## src/rtl/alu_arb_pkg.sv

```systemverilog
// Shared definitions for the round-robin ALU arbiter: op codes, FSM states
// and the width of the optional statistics counters.
package alu_arb_pkg;

  localparam logic [2:0] OP_ADD  = 3'd0;
  localparam logic [2:0] OP_SUB  = 3'd1;
  localparam logic [2:0] OP_MUL  = 3'd2;
  localparam logic [2:0] OP_NOR  = 3'd3;
  localparam logic [2:0] OP_NAND = 3'd4;
  localparam logic [2:0] OP_MAX  = 3'd4;

  localparam int unsigned STAT_W = 16;

  typedef enum logic [1:0] {
    ST_IDLE = 2'd0,
    ST_EXEC = 2'd1,
    ST_RESP = 2'd2
  } state_e;

endpackage

```

## src/rtl/alu_2_13.sv

```systemverilog
// Shared combinational ALU core. Add/sub wrap at WIDTH bits, mul gives the
// full 2*WIDTH product, logic ops are bitwise; narrow results are zero-extended.
module alu_2_13
  import alu_arb_pkg::*;
#(
  parameter int unsigned WIDTH = 4
) (
  input  logic [2:0]         i_op,
  input  logic [WIDTH-1:0]   i_a,
  input  logic [WIDTH-1:0]   i_b,
  output logic [2*WIDTH-1:0] o_y
);

  logic [WIDTH-1:0]   w_narrow;
  logic [2*WIDTH-1:0] w_a_ext;
  logic [2*WIDTH-1:0] w_b_ext;

  assign w_a_ext = {{WIDTH{1'b0}}, i_a};
  assign w_b_ext = {{WIDTH{1'b0}}, i_b};

  // Select the result for the current op code
  always_comb begin
    w_narrow = '0;
    o_y      = '0;
    case (i_op)
      OP_ADD: begin
        w_narrow = i_a + i_b;
        o_y      = {{WIDTH{1'b0}}, w_narrow};
      end
      OP_SUB: begin
        w_narrow = i_a - i_b;
        o_y      = {{WIDTH{1'b0}}, w_narrow};
      end
      OP_MUL: o_y = w_a_ext * w_b_ext;
      OP_NOR: begin
        w_narrow = ~(i_a | i_b);
        o_y      = {{WIDTH{1'b0}}, w_narrow};
      end
      OP_NAND: begin
        w_narrow = ~(i_a & i_b);
        o_y      = {{WIDTH{1'b0}}, w_narrow};
      end
      default: o_y = '0;
    endcase
  end

endmodule

```

## src/rtl/alu_rr_arbiter.sv

```systemverilog
// Round-robin arbiter sharing one ALU core between two requesters.
// IDLE grants and captures a request, EXEC registers the ALU result,
// RESP holds the tagged response until the consumer takes it.
// Optional statistics counters are enabled by defining ALU_RR_ARBITER_STATS_EN.
module alu_rr_arbiter
  import alu_arb_pkg::*;
#(
  parameter int unsigned WIDTH = 4
) (
  input  logic               clk,
  input  logic               rst,
  input  logic [1:0]         req_valid,
  output logic [1:0]         req_ready,
  input  logic [2:0]         req_op0,
  input  logic [2:0]         req_op1,
  input  logic [WIDTH-1:0]   req_a0,
  input  logic [WIDTH-1:0]   req_b0,
  input  logic [WIDTH-1:0]   req_a1,
  input  logic [WIDTH-1:0]   req_b1,
  output logic               rsp_valid,
  input  logic               rsp_ready,
  output logic               rsp_id,
  output logic [2*WIDTH-1:0] rsp_data,
  output logic               rsp_err,
  output logic               busy
`ifdef ALU_RR_ARBITER_STATS_EN
  ,
  output logic [STAT_W-1:0]  grant_cnt0,
  output logic [STAT_W-1:0]  grant_cnt1,
  output logic [STAT_W-1:0]  err_cnt
`endif
);

  state_e             r_state;
  state_e             w_state_next;
  logic [2:0]         r_op;
  logic [WIDTH-1:0]   r_a;
  logic [WIDTH-1:0]   r_b;
  logic               r_id;
  logic               r_last_grant;
  logic [2*WIDTH-1:0] r_rsp_data;
  logic               r_rsp_err;

  logic [1:0]         w_grant;
  logic               w_accept;
  logic               w_sel_id;
  logic               w_op_illegal;
  logic [2:0]         w_alu_op;
  logic [2*WIDTH-1:0] w_alu_y;
  logic               w_rsp_take;

  // Grant at most one requester in IDLE; on contention prefer the one not served last
  always_comb begin
    w_grant = 2'b00;
    if (r_state == ST_IDLE) begin
      unique case (req_valid)
        2'b01:   w_grant = 2'b01;
        2'b10:   w_grant = 2'b10;
        2'b11:   w_grant = r_last_grant ? 2'b01 : 2'b10;
        default: w_grant = 2'b00;
      endcase
    end
  end

  // A grant is only ever issued to a valid requester, so any grant is a handshake
  assign w_accept   = |w_grant;
  assign w_sel_id   = w_grant[1];
  assign w_rsp_take = (r_state == ST_RESP) && rsp_ready;

  // Illegal op codes run the ALU as an add; the result is discarded anyway
  assign w_op_illegal = (r_op > OP_MAX);
  assign w_alu_op     = w_op_illegal ? OP_ADD : r_op;

  alu_2_13 #(
    .WIDTH (WIDTH)
  ) u_alu (
    .i_op (w_alu_op),
    .i_a  (r_a),
    .i_b  (r_b),
    .o_y  (w_alu_y)
  );

  // Next-state logic
  always_comb begin
    w_state_next = r_state;
    unique case (r_state)
      ST_IDLE: if (w_accept) w_state_next = ST_EXEC;
      ST_EXEC: w_state_next = ST_RESP;
      ST_RESP: if (rsp_ready) w_state_next = ST_IDLE;
      default: w_state_next = ST_IDLE;
    endcase
  end

  // State register
  always_ff @(posedge clk) begin
    if (rst) begin
      r_state <= ST_IDLE;
    end else begin
      r_state <= w_state_next;
    end
  end

  // Operand capture on accept and result registration in EXEC
  always_ff @(posedge clk) begin
    if (rst) begin
      r_op         <= '0;
      r_a          <= '0;
      r_b          <= '0;
      r_id         <= 1'b0;
      r_last_grant <= 1'b1;
      r_rsp_data   <= '0;
      r_rsp_err    <= 1'b0;
    end else begin
      if (w_accept) begin
        r_op         <= w_sel_id ? req_op1 : req_op0;
        r_a          <= w_sel_id ? req_a1  : req_a0;
        r_b          <= w_sel_id ? req_b1  : req_b0;
        r_id         <= w_sel_id;
        r_last_grant <= w_sel_id;
      end
      if (r_state == ST_EXEC) begin
        r_rsp_data <= w_op_illegal ? '0 : w_alu_y;
        r_rsp_err  <= w_op_illegal;
      end
    end
  end

  assign req_ready = w_grant;
  assign rsp_valid = (r_state == ST_RESP);
  assign rsp_id    = r_id;
  assign rsp_data  = r_rsp_data;
  assign rsp_err   = r_rsp_err;
  assign busy      = (r_state != ST_IDLE);

`ifdef ALU_RR_ARBITER_STATS_EN
  logic [STAT_W-1:0] r_grant_cnt0;
  logic [STAT_W-1:0] r_grant_cnt1;
  logic [STAT_W-1:0] r_err_cnt;

  // Saturating per-requester grant counters and error-response counter
  always_ff @(posedge clk) begin
    if (rst) begin
      r_grant_cnt0 <= '0;
      r_grant_cnt1 <= '0;
      r_err_cnt    <= '0;
    end else begin
      if (w_accept && !w_sel_id && (r_grant_cnt0 != '1)) r_grant_cnt0 <= r_grant_cnt0 + 1'b1;
      if (w_accept && w_sel_id && (r_grant_cnt1 != '1))  r_grant_cnt1 <= r_grant_cnt1 + 1'b1;
      if (w_rsp_take && r_rsp_err && (r_err_cnt != '1))  r_err_cnt    <= r_err_cnt + 1'b1;
    end
  end

  assign grant_cnt0 = r_grant_cnt0;
  assign grant_cnt1 = r_grant_cnt1;
  assign err_cnt    = r_err_cnt;
`else
  logic w_unused_take;
  assign w_unused_take = w_rsp_take;
`endif

endmodule

```

## config.mk

```make
export PLATFORM = asap7
export DESIGN_NAME = alu_rr_arbiter
export DESIGN_NICKNAME = d
export VERILOG_FILES = /design/src/rtl/alu_arb_pkg.sv /design/src/rtl/alu_2_13.sv /design/src/rtl/alu_rr_arbiter.sv
export SDC_FILE = /design/constraint.sdc
export NUM_CORES = 1
export LEC_CHECK = 0
export ABC_AREA = 1
export BUFFER_PORTS_ARGS = -buffer_cell BUFx2_ASAP7_75t_R
export CAP_MARGIN = 10
export CORE_ASPECT_RATIO = 0.5
export CORE_MARGIN = 1
export CORE_UTILIZATION = 60
export CORNER = WC
export DETAILED_ROUTE_END_ITERATION = 6
export GPL_TIMING_DRIVEN = 0
export PLACE_DENSITY = 0.86
export SLEW_MARGIN = 5
export SYNTH_ARGS = -nofsm -noshare
export SYNTH_HDL_FRONTEND = slang
export SYNTH_SLANG_ARGS = --single-unit
```

## constraint.sdc

```tcl
# times in ps, capacitances in fF
create_clock -name clk -period 1700 [get_ports clk]
set_input_delay 0 -clock clk [delete_from_list [all_inputs] [get_ports clk]]
set_output_delay 0 -clock clk [all_outputs]
set_load 5 [all_outputs]
```

==> results of run 1 <==
-- power by group --
group / leakage, nW / switching [mW] / total [mW] / internal, mW
registers: 65.2 / 0.00118 / 0.0164 / 0.0151
logic: 394 / 0.0109 / 0.0216 / 0.0103
clock network: 3.89 / 0.00415 / 0.00580 / 0.00165
total: 463 / 0.0162 / 0.0437 / 0.0270
-- what timing repair did --
item,in CTS,in global routing
gates resized for setup,0,0
hold endpoints to repair,11,3
hold buffers,5,3
-- placed cells by master (no fill, tap or decap), types with 13 or more instances in the layout --
cell,instances
AO21x1,17
OR3x1,22
OA21x2,17
NAND2x1,16
DFFHQNx1,24
OAI21x1,13
NOR2x1,26
BUFx2,72
AOI21x1,15
INVx1,43
-- final timing paths --
check | start | endpoint | slack (ps)
worst max-delay path | r_a[1] | rsp_data[3] | 1049
worst min-delay path | req_a0[0] | r_a[0] | 2
worst max register to register | r_a[1] | rsp_data[3] | 1049
worst min register to register | rsp_data[1] | rsp_data[1] | 97
-- per-layer routing --
layer	track usage, %	part of all wire, %	routed length (µm)
M3	16.1	46	255
M2	18.4	41	223
M7	0	0	0
M6	0	0	0
M5	1.56	2.4	13
M4	3.78	10	56
-- stage by stage --
stage | worst slack (ps) | area (µm²) | power (mW) | cells
floorplan | 1107 | 30.9 | 0.0349 | 275
global placement | 1072 | 34.8 | 0.0378 | 351
detailed placement | 1061 | 34.8 | 0.0381 | 351
CTS | 1048 | 35.5 | 0.0436 | 360
global route | 1015 | 35.7 | 0.0451 | 363
finish | 1049 | 35.7 | 0.0437 | 363
-- cells by family (layout without fill, tap and decap cells) --
| logic type | after synthesis | after routing | synth area share, % |
|---|---|---|---|
| AOI/OAI and AO/OA | 79 | 79 | 28.0 |
| buffers and inverters | 69 | 121 | 13.3 |
| and+or+nand+nor | 85 | 85 | 25.9 |
| DFF | 24 | 24 | 22.7 |
| xor gates and xnor gates | 13 | 13 | 6.75 |
| adders and majority gates | 5 | 5 | 3.31 |
-- registers in the layout (all words and copies together) (netlist names) --
name,flops
r_state,2
r_b,4
r_op,3
r_a,4
r_last_grant,1
rsp_err,1
rsp_data,8
rsp_id,1
-- worst reg2reg max path: cells and delay by family (launching register included) --
family / cells / stage delay (ps)
fa+ha+maj: 2 / 191
flops: 1 / 144
simple gates: 4 / 116
compound gates: 3 / 80
xor+xnor: 1 / 57
buf+inv: 1 / 41
-- cell type report --
| type | count | share of cell area (%) |
|---|---|---|
| Buffer | 25 | 6.08 |
| Clock buffer | 3 | 0.612 |
| Clock inverter | 1 | 0.204 |
| Inverter | 44 | 5.43 |
| Multi-Input combinational cell | 182 | 55.3 |
| Sequential cell | 24 | 19.6 |
| Tap cell | 36 | 2.94 |
| Timing Repair Buffer | 48 | 9.80 |
==> flow_summary.json, run 1 <==
{
  "max_slew.worst_pin.slew_ps": 199,
  "cts-root-to-sink-buffers": 2,
  "cts_sinks": 24,
  "fp.dieH_um": 7.07,
  "insertion_delay_ps": 76,
  "synthToLayoutAreaGrowth_pct": 15.7,
  "multiInputGateArea_um2": 19.8,
  "antenna_left": 0,
  "core_area_um2": 49.1,
  "yosys_warnings": 1,
  "async_flop_share_pct": 0,
  "htree_num_levels": 1,
  "top_post_synthesis_cells_by_area": "DFFHQNx1 23%, NOR2x1 7.4%, OR3x1 6.2%",
  "largest_net_degree_at_the_start_of_global_routing": 15,
  "timing.hold.worst.class": "in2reg",
  "worst_setup_hold_path_clk_slew_ps": 68,
  "slew_headroom_pct": 37.8,
  "fin_crit_sh_pct": 38.3,
  "synth_top_area_share_pct": 22.7,
  "cpMaxStageDelayCell": "DFFHQNx1",
  "setup-violations-final": 0,
  "postCtsSetupBuffers": 0,
  "first_pass_detailed_route_iteration_total": 3,
  "globalRouteTotalUtil_pct": 8.19,
  "critPathCaptureType": "register",
  "cts_buffers": 3,
  "num_io_pins": 41,
  "place_hpwl_um": 467,
  "effective_utilization_at_floorplan_pct": 62.9,
  "nets": 360,
  "fmaxAchievable_mhz": 1540,
  "vdd_ir_drop_max_v": 0.000495,
  "p_leak_nw": 463,
  "critical_path_required_ps": 1753,
  "first_global_vias": 2292,
  "floorplan.die_area_um2": 85.9,
  "critical_path.n_buffers_inverters": 1,
  "synth_ff_type": "DFFHQNx1",
  "syn-num-nets": 307,
  "dr.first_iter.drc_count": 46,
  "synth.avg_cell_area_um2": 0.112,
  "critical_path.max_stage_delay_ps": 144,
  "family_with_the_most_delay_on_the_worst_path": "adder cells",
  "cellPowerDensity_nw_per_um2": 1220,
  "sequential_area_um2": 7.00,
  "ys_seq_area_share_pct": 22.7,
  "timing.critical_path.depth": 11,
  "synth.cells.most_frequent": "43 x INVx1, 26 x NOR2x1, 24 x DFFHQNx1, 22 x OR3x1, 21 x BUFx2",
  "grt_overflow_total": 0,
  "timing.final.max_slew_violations": 0,
  "syn_inst": 275,
  "rr_worst_depth": 11,
  "max_cap_viol_count": 0,
  "routed_wl_um": 549,
  "route.detailed.vias_per_inst": 6.59,
  "crit_chain": "NOR2x2 -> NAND2x2 -> NAND2x1 -> XOR2x2 -> FAx1 -> INVx1 -> FAx1 -> OAI21x1 -> AO21x1 -> NAND2x1 -> AOI21x1",
  "min_delay_path_depth": 4,
  "critical_path_peak_fanout": 6,
  "worst-setup-path-type": "reg2reg",
  "rsz0062_at_grt": "false",
  "netlist-cell-type-count": 29,
  "final.setup.tns_ps": 0,
  "fillCellCount": 261,
  "worst_ep_arrival_time_ps": 705,
  "netlist.top_cell.by_area": "DFFHQNx1",
  "worstSetupStartpointType": "register",
  "fp.dieW_um": 12.1,
  "register_bit_count_reported_by_yosys": 24,
  "detail_route.wl_per_cell_um": 1.51,
  "global_route_wire_length_before_repair_um": 951,
  "hold_violations": 0,
  "detailroute.via_count": 2392,
  "finalClockSkew_ps": 8.70,
  "outcome": "complete, no violations",
  "holdWs_ps": 1.62,
  "number_of_rows_in_the_core_area": 18,
  "final_core_utilization_pct": 72.8,
  "layout_cell_share_with_drive_strength_beyond_1_pct": 38.2,
  "synth.cell_area_um2": 30.9,
  "cts_tree": "built",
  "post-synth-top-count-cell": "INVx1",
  "finalWeightedCongestion": 0.543,
  "drc": 0,
  "port_buffers": 40,
  "finalCriticalPeriod_ps": 651,
  "cts_root_buf": "BUFx2",
  "n_antenna_cell": 0
}
Note: power is estimated with default switching activity, not from simulation.
==> run 2: changes to the inputs <==
ABC_AREA = 0   (was 1)
CORE_UTILIZATION = 57   (was 60)
PLACE_DENSITY = 0.83   (was 0.86)
clock period = 612 ps   (was 1700 ps; I/O delays follow)
==> flow_summary.json, run 2 <==
{
  "synth.cells.most_frequent": "33 x INVx1, 26 x AO21x1, 24 x DFFHQNx1, 20 x AND2x2, 18 x BUFx2",
  "synth.avg_cell_area_um2": 0.113,
  "core_area_um2": 53.5,
  "finalPower_uw": 136,
  "nets": 375,
  "slew_headroom_pct": 61.2,
  "largest_register_ff_count": 8,
  "max_cap_viol_count": 0,
  "synth_ff_type": "DFFHQNx1",
  "max_slew.worst_pin.slew_ps": 124,
  "finalClockSkew_ps": 8.50,
  "ys_seq_area_share_pct": 22.4,
  "finalWeightedCongestion": 0.556,
  "worst-setup-path-type": "reg2reg",
  "worst_setup_hold_path_clk_slew_ps": 69,
  "worst_ep_arrival_time_ps": 709,
  "critical_path_required_ps": 690,
  "grt_overflow_total": 0,
  "rsz0062_at_grt": "true",
  "globalRouteTotalUtil_pct": 8.48,
  "setup-violations-final": 1,
  "cellPowerDensity_nw_per_um2": 3640,
  "netlist.top_cell.by_area": "DFFHQNx1",
  "p_leak_nw": 481,
  "cts_sinks": 24,
  "syn-num-nets": 309,
  "synth_top_area_share_pct": 22.4,
  "finalCriticalPeriod_ps": 631,
  "dr.first_iter.drc_count": 78,
  "detailroute.via_count": 2509,
  "hold_path_startpoint": "req_b0[2]",
  "layout_cell_share_with_drive_strength_beyond_1_pct": 51.8,
  "commonest_non_fill_non_tap_cell_in_the_layout": "BUFx2",
  "cts_buffers": 3,
  "fp.dieW_um": 12.5,
  "fp.dieH_um": 7.24,
  "fin_crit_sh_pct": 103,
  "post-synth-top-count-cell": "INVx1",
  "global_route_wire_length_before_repair_um": 1000,
  "dp_cells": 354,
  "floorplan.die_area_um2": 90.2,
  "num_io_pins": 41,
  "post_layout_nonfiller_instances": 380,
  "beginning_of_the_worst_register_to_register_path": "r_op[1]",
  "largest_net_degree_at_the_start_of_global_routing": 18,
  "outcome": "finished, violations left",
  "violations": "negative setup slack",
  "cts_tree": "built",
  "final_cell_mix": "80 x BUFx2, 32 x INVx1, 26 x AO21x1, 24 x DFFHQNx1, 20 x AND2x2",
  "vdd_ir_drop_max_v": 0.00228,
  "register_to_register_path_setup_slack_ps": -19,
  "worstSetupStartpointType": "register",
  "yosys_warnings": 1,
  "register_bit_count_reported_by_yosys": 24,
  "r2r-end": "rsp_data[3]",
  "rr_worst_depth": 13,
  "hold_violations": 0,
  "critPathCaptureType": "register",
  "place_hpwl_um": 474,
  "min_delay_path_depth": 4,
  "async_flop_share_pct": 0,
  "drc": 0,
  "cts_root_buf": "BUFx2",
  "synthToLayoutAreaGrowth_pct": 19.4,
  "top_post_synthesis_cells_by_area": "DFFHQNx1 22%, AO21x1 7.3%, OA211x2 6.3%",
  "timing.final.max_slew_violations": 0,
  "syn_inst": 277,
  "fmaxAchievable_mhz": 1590,
  "effective_utilization_at_floorplan_pct": 58.5,
  "first_global_vias": 2293,
  "insertion_delay_ps": 76,
  "timing.hold.worst.class": "in2reg",
  "timing.final.ws_setup_ps": -18.9,
  "port_buffers": 39,
  "first_pass_detailed_route_iteration_total": 3,
  "n_antenna_cell": 0,
  "final_core_utilization_pct": 69.8,
  "critical_path_peak_fanout": 2,
  "netlist-cell-type-count": 34,
  "detail_route.wl_per_cell_um": 1.59,
  "number_of_rows_in_the_core_area": 19,
  "hold-path-endpoint": "r_b[2]",
  "antenna_left": 0,
  "routed_wl_um": 603,
  "synth.cell_area_um2": 31.3,
  "route.detailed.vias_per_inst": 6.60,
  "htree_num_levels": 1,
  "cts-root-to-sink-buffers": 2
}
-- run 2: final cells by class --
class	instances	area, µm²
Clock buffer	3	0.219
Tap cell	38	1.11
Timing Repair Buffer	65	4.77
Clock inverter	1	0.0729
Sequential cell	24	7.00
Multi-Input combinational cell	187	20.1
Fill cell	273	16.2
Buffer	28	2.45
Inverter	34	1.56
-- run 2: how the worst max path moves through the flow --
stage | slack [ps] | from | to | cells after the start
final | -19 | r_op[1] | rsp_data[3] | 13
after CTS | -26 | r_a[1] | rsp_data[3] | 12
after global routing | -38 | r_a[1] | rsp_data[3] | 11
after detailed placement | -127 | r_b[2] | rsp_data[3] | 12
after global placement | -117 | r_b[2] | rsp_data[3] | 12
after floorplan | -68 | r_b[2] | rsp_data[3] | 12
-- run 2: per-stage QoR --
stage	TNS, ps	setup slack, ps	cell area (µm²)	hold slack (ps)
global placement	-359	-117	35.2	40.7
detailed placement	-409	-127	35.2	41.5
floorplan	-169	-68.4	31.3	17.9
finish	-18.9	-18.9	37.3	14.6
global route	-47.3	-37.8	37.3	14.5
CTS	-26.3	-26.3	37.5	15.5
-- run 2: metal layers --
layer	vias to the layer above	track usage [%]	wire length (µm)	share of wire (%)
M1	1026	-	-	-
M2	1328	20.2	246	41
M3	143	16.9	274	45
M4	12	3.19	71	12
M5	0	0.883	11	1.8
M6	0	0	0	0
M7	-	0	0	0
-- run 2: cells by family (layout without fill, tap and decap cells) --
logic type,after synthesis,count (layout),share of synthesized area (%)
buffers and inverters,66,131,13.6
DFF,24,24,22.4
adders and majority gates,9,9,4.94
xor gates and xnor gates,15,15,7.79
and+or+nand+nor,91,91,26.4
AOI/OAI and AO/OA,72,72,24.9
-- run 2: what timing repair did --
action,CTS,global route
pin swaps,9,7
endpoints found under the hold margin,5,0
setup buffers,14,3
setup endpoints to repair,6,6
hold buffers,9,0
gates resized for setup,11,0
gates cloned,0,0
-- run 2: worst max-delay path: stages (launching register included) --
cell      delay [ps]
DFFHQNx1         101
BUFx6f            36
AND3x4            42
NOR2x1            18
XNOR2x2           61
FAx1              33
INVx1             27
FAx1              40
XNOR2x2           67
XNOR2x2           45
XNOR2x2           52
AO221x1           42
AO22x1            40
AND2x2            30
-- run 2: power by group --
part | internal, mW | switching (mW)
logic | 0.0397 | 0.0354
clock network | 0.00459 | 0.0116
registers | 0.0420 | 0.00207
==> run 3: changes to the inputs <==
GPL_TIMING_DRIVEN = 1   (was 0)
==> flow_summary.json, run 3 (same netlist as run 2, synthesis figures left out) <==
{
  "outcome": "finished, violations left",
  "violations": "negative setup slack",
  "hold_path_startpoint": "req_a1[2]",
  "max_cap_viol_count": 0,
  "core_area_um2": 53.5,
  "layout_cell_share_with_drive_strength_beyond_1_pct": 49.4,
  "worstSetupStartpointType": "register",
  "synthToLayoutAreaGrowth_pct": 14.7,
  "dr.first_iter.drc_count": 46,
  "drc": 0,
  "antenna_left": 0,
  "routed_wl_um": 580,
  "port_buffers": 40,
  "finalClockSkew_ps": 8.98,
  "critical_path.max_stage_delay_ps": 94,
  "drt-m2-wl_um": 228,
  "worst_ep_arrival_time_ps": 690,
  "cts_buffers": 3,
  "detail_route.wl_per_cell_um": 1.58,
  "cts_tree": "built",
  "final.setup.tns_ps": -2.89,
  "worst-setup-path-type": "reg2reg",
  "route.detailed.vias_per_inst": 6.51,
  "sequential_area_um2": 7.00,
  "final_cell_mix": "81 x BUFx2, 33 x INVx1, 26 x AO21x1, 24 x DFFHQNx1, 20 x AND2x2",
  "first_global_vias": 2326,
  "n_antenna_cell": 0,
  "rsz0062_at_grt": "true",
  "p_leak_nw": 445,
  "worst_setup_hold_path_clk_slew_ps": 67,
  "finalWeightedCongestion": 0.544,
  "number_of_rows_in_the_core_area": 19,
  "timing.hold.worst.class": "in2reg",
  "grt_overflow_total": 0,
  "cp_common_cell": "XNOR2x2",
  "largest_register_ff_count": 8,
  "num_io_pins": 41,
  "critical_path.n_buffers_inverters": 2,
  "max_slew.worst_pin.slew_ps": 275,
  "largest_net_degree_at_the_start_of_global_routing": 24,
  "cts_sinks": 24,
  "beginning_of_the_worst_register_to_register_path": "r_op[0]",
  "fp.dieW_um": 12.5,
  "finalPower_uw": 130,
  "timing.final.max_slew_violations": 0,
  "vdd_ir_drop_max_v": 0.00202,
  "cpMaxStageDelayCell": "DFFHQNx1",
  "fillCellCount": 299,
  "wl_m3_um": 267,
  "fp.dieH_um": 7.24,
  "insertion_delay_ps": 76,
  "fin_crit_sh_pct": 100,
  "place_hpwl_um": 466,
  "effective_utilization_at_floorplan_pct": 58.5,
  "start_point_of_the_critical_path": "r_op[0]",
  "crit_chain": "INVx1 -> AND3x1 -> NOR2x1 -> XNOR2x2 -> FAx1 -> INVx1 -> FAx1 -> XNOR2x2 -> XNOR2x2 -> XNOR2x2 -> AO221x1 -> AO22x1 -> AND2x2",
  "cts_root_buf": "BUFx2",
  "timing.final.ws_setup_ps": -2.89,
  "htree_num_levels": 1,
  "critical_path_required_ps": 687,
  "setup-violations-final": 1,
  "commonest_non_fill_non_tap_cell_in_the_layout": "BUFx2",
  "global_route_wire_length_before_repair_um": 990,
  "first_pass_detailed_route_iteration_total": 2,
  "slew_headroom_pct": 14.2,
  "floorplan.die_area_um2": 90.2,
  "critPathCaptureType": "register",
  "critical_path_peak_fanout": 2,
  "hold_violations": 0,
  "fmaxAchievable_mhz": 1630,
  "finalCriticalPeriod_ps": 615,
  "globalRouteTotalUtil_pct": 8.36,
  "multiInputGateArea_um2": 20.0,
  "m4WireLength_um": 67,
  "family_with_the_most_delay_on_the_worst_path": "XOR/XNOR gates",
  "cts-root-to-sink-buffers": 2,
  "detailroute.via_count": 2397,
  "cellPowerDensity_nw_per_um2": 3620,
  "nets": 363
}
==> run 3: cell type report <==
| cell class | count | area share [%] |
|---|---|---|
| clock inverter | 1 | 0.203 |
| inverter | 34 | 4.19 |
| clock buffer | 3 | 0.610 |
| timing repair buffer | 81 | 16.6 |
| tap | 38 | 3.09 |
| multi-input combinational | 187 | 55.8 |
| sequential | 24 | 19.5 |
==> run 3: layer usage <==
layer / vias to the layer above / global-route usage (%) / share of wire (%)
M1: 1001 / - / -
M2: 1250 / 18.6 / 39
M3: 129 / 16.8 / 46
M4: 17 / 3.59 / 12
M5: 0 / 1.72 / 2.9
M6: 0 / 0 / 0
M7: - / 0 / 0
==> run 3: report_power, final <==
part / switching, mW / internal [mW] / leakage [nW]
clock network: 0.0112 / 0.00457 / 3.89
logic: 0.0333 / 0.0356 / 374
registers: 0.00262 / 0.0419 / 66.5
total: 0.0472 / 0.0821 / 445
==> run 3: worst min-delay path, delay by kind of cell <==
family / cells / cell delay (ps)
AOI/OAI and AO/OA: 2 / 71
and+or+nand+nor: 1 / 28
buffers and inverters: 1 / 23
==> run 3: timing repair <==
item,4_1_cts,5_1_grt
setup buffers,0,1
gates resized for setup,1,0
setup endpoints to repair,1,3
endpoints found under the hold margin,17,0
pin swaps,1,1
hold buffers,21,0
==> run 3: final timing paths <==
kind | slack, ps | end | cells after the start
max | -3 | rsp_data[3] | 13
max reg2reg | -3 | rsp_data[3] | 13
min reg2reg | 87 | rsp_err | 1
min | 15 | r_a[2] | 4
==> run 3: through the flow <==
| step | area, µm² | utilization (%) | hold WS, ps | setup slack [ps] | std cells |
|---|---|---|---|---|---|
| final | 35.9 | 67.1 | 14.7 | -2.89 | 368 |
| after global placement | 33.9 | 63.5 | 40.7 | 18.9 | 342 |
| after detailed placement | 33.9 | 63.5 | 42.4 | 7.33 | 342 |
| after CTS | 35.8 | 66.9 | 14.5 | 0.463 | 367 |
| after global routing | 35.9 | 67.1 | 10.3 | -25.1 | 368 |
| after floorplan | 31.3 | - | 17.9 | -68.4 | 277 |
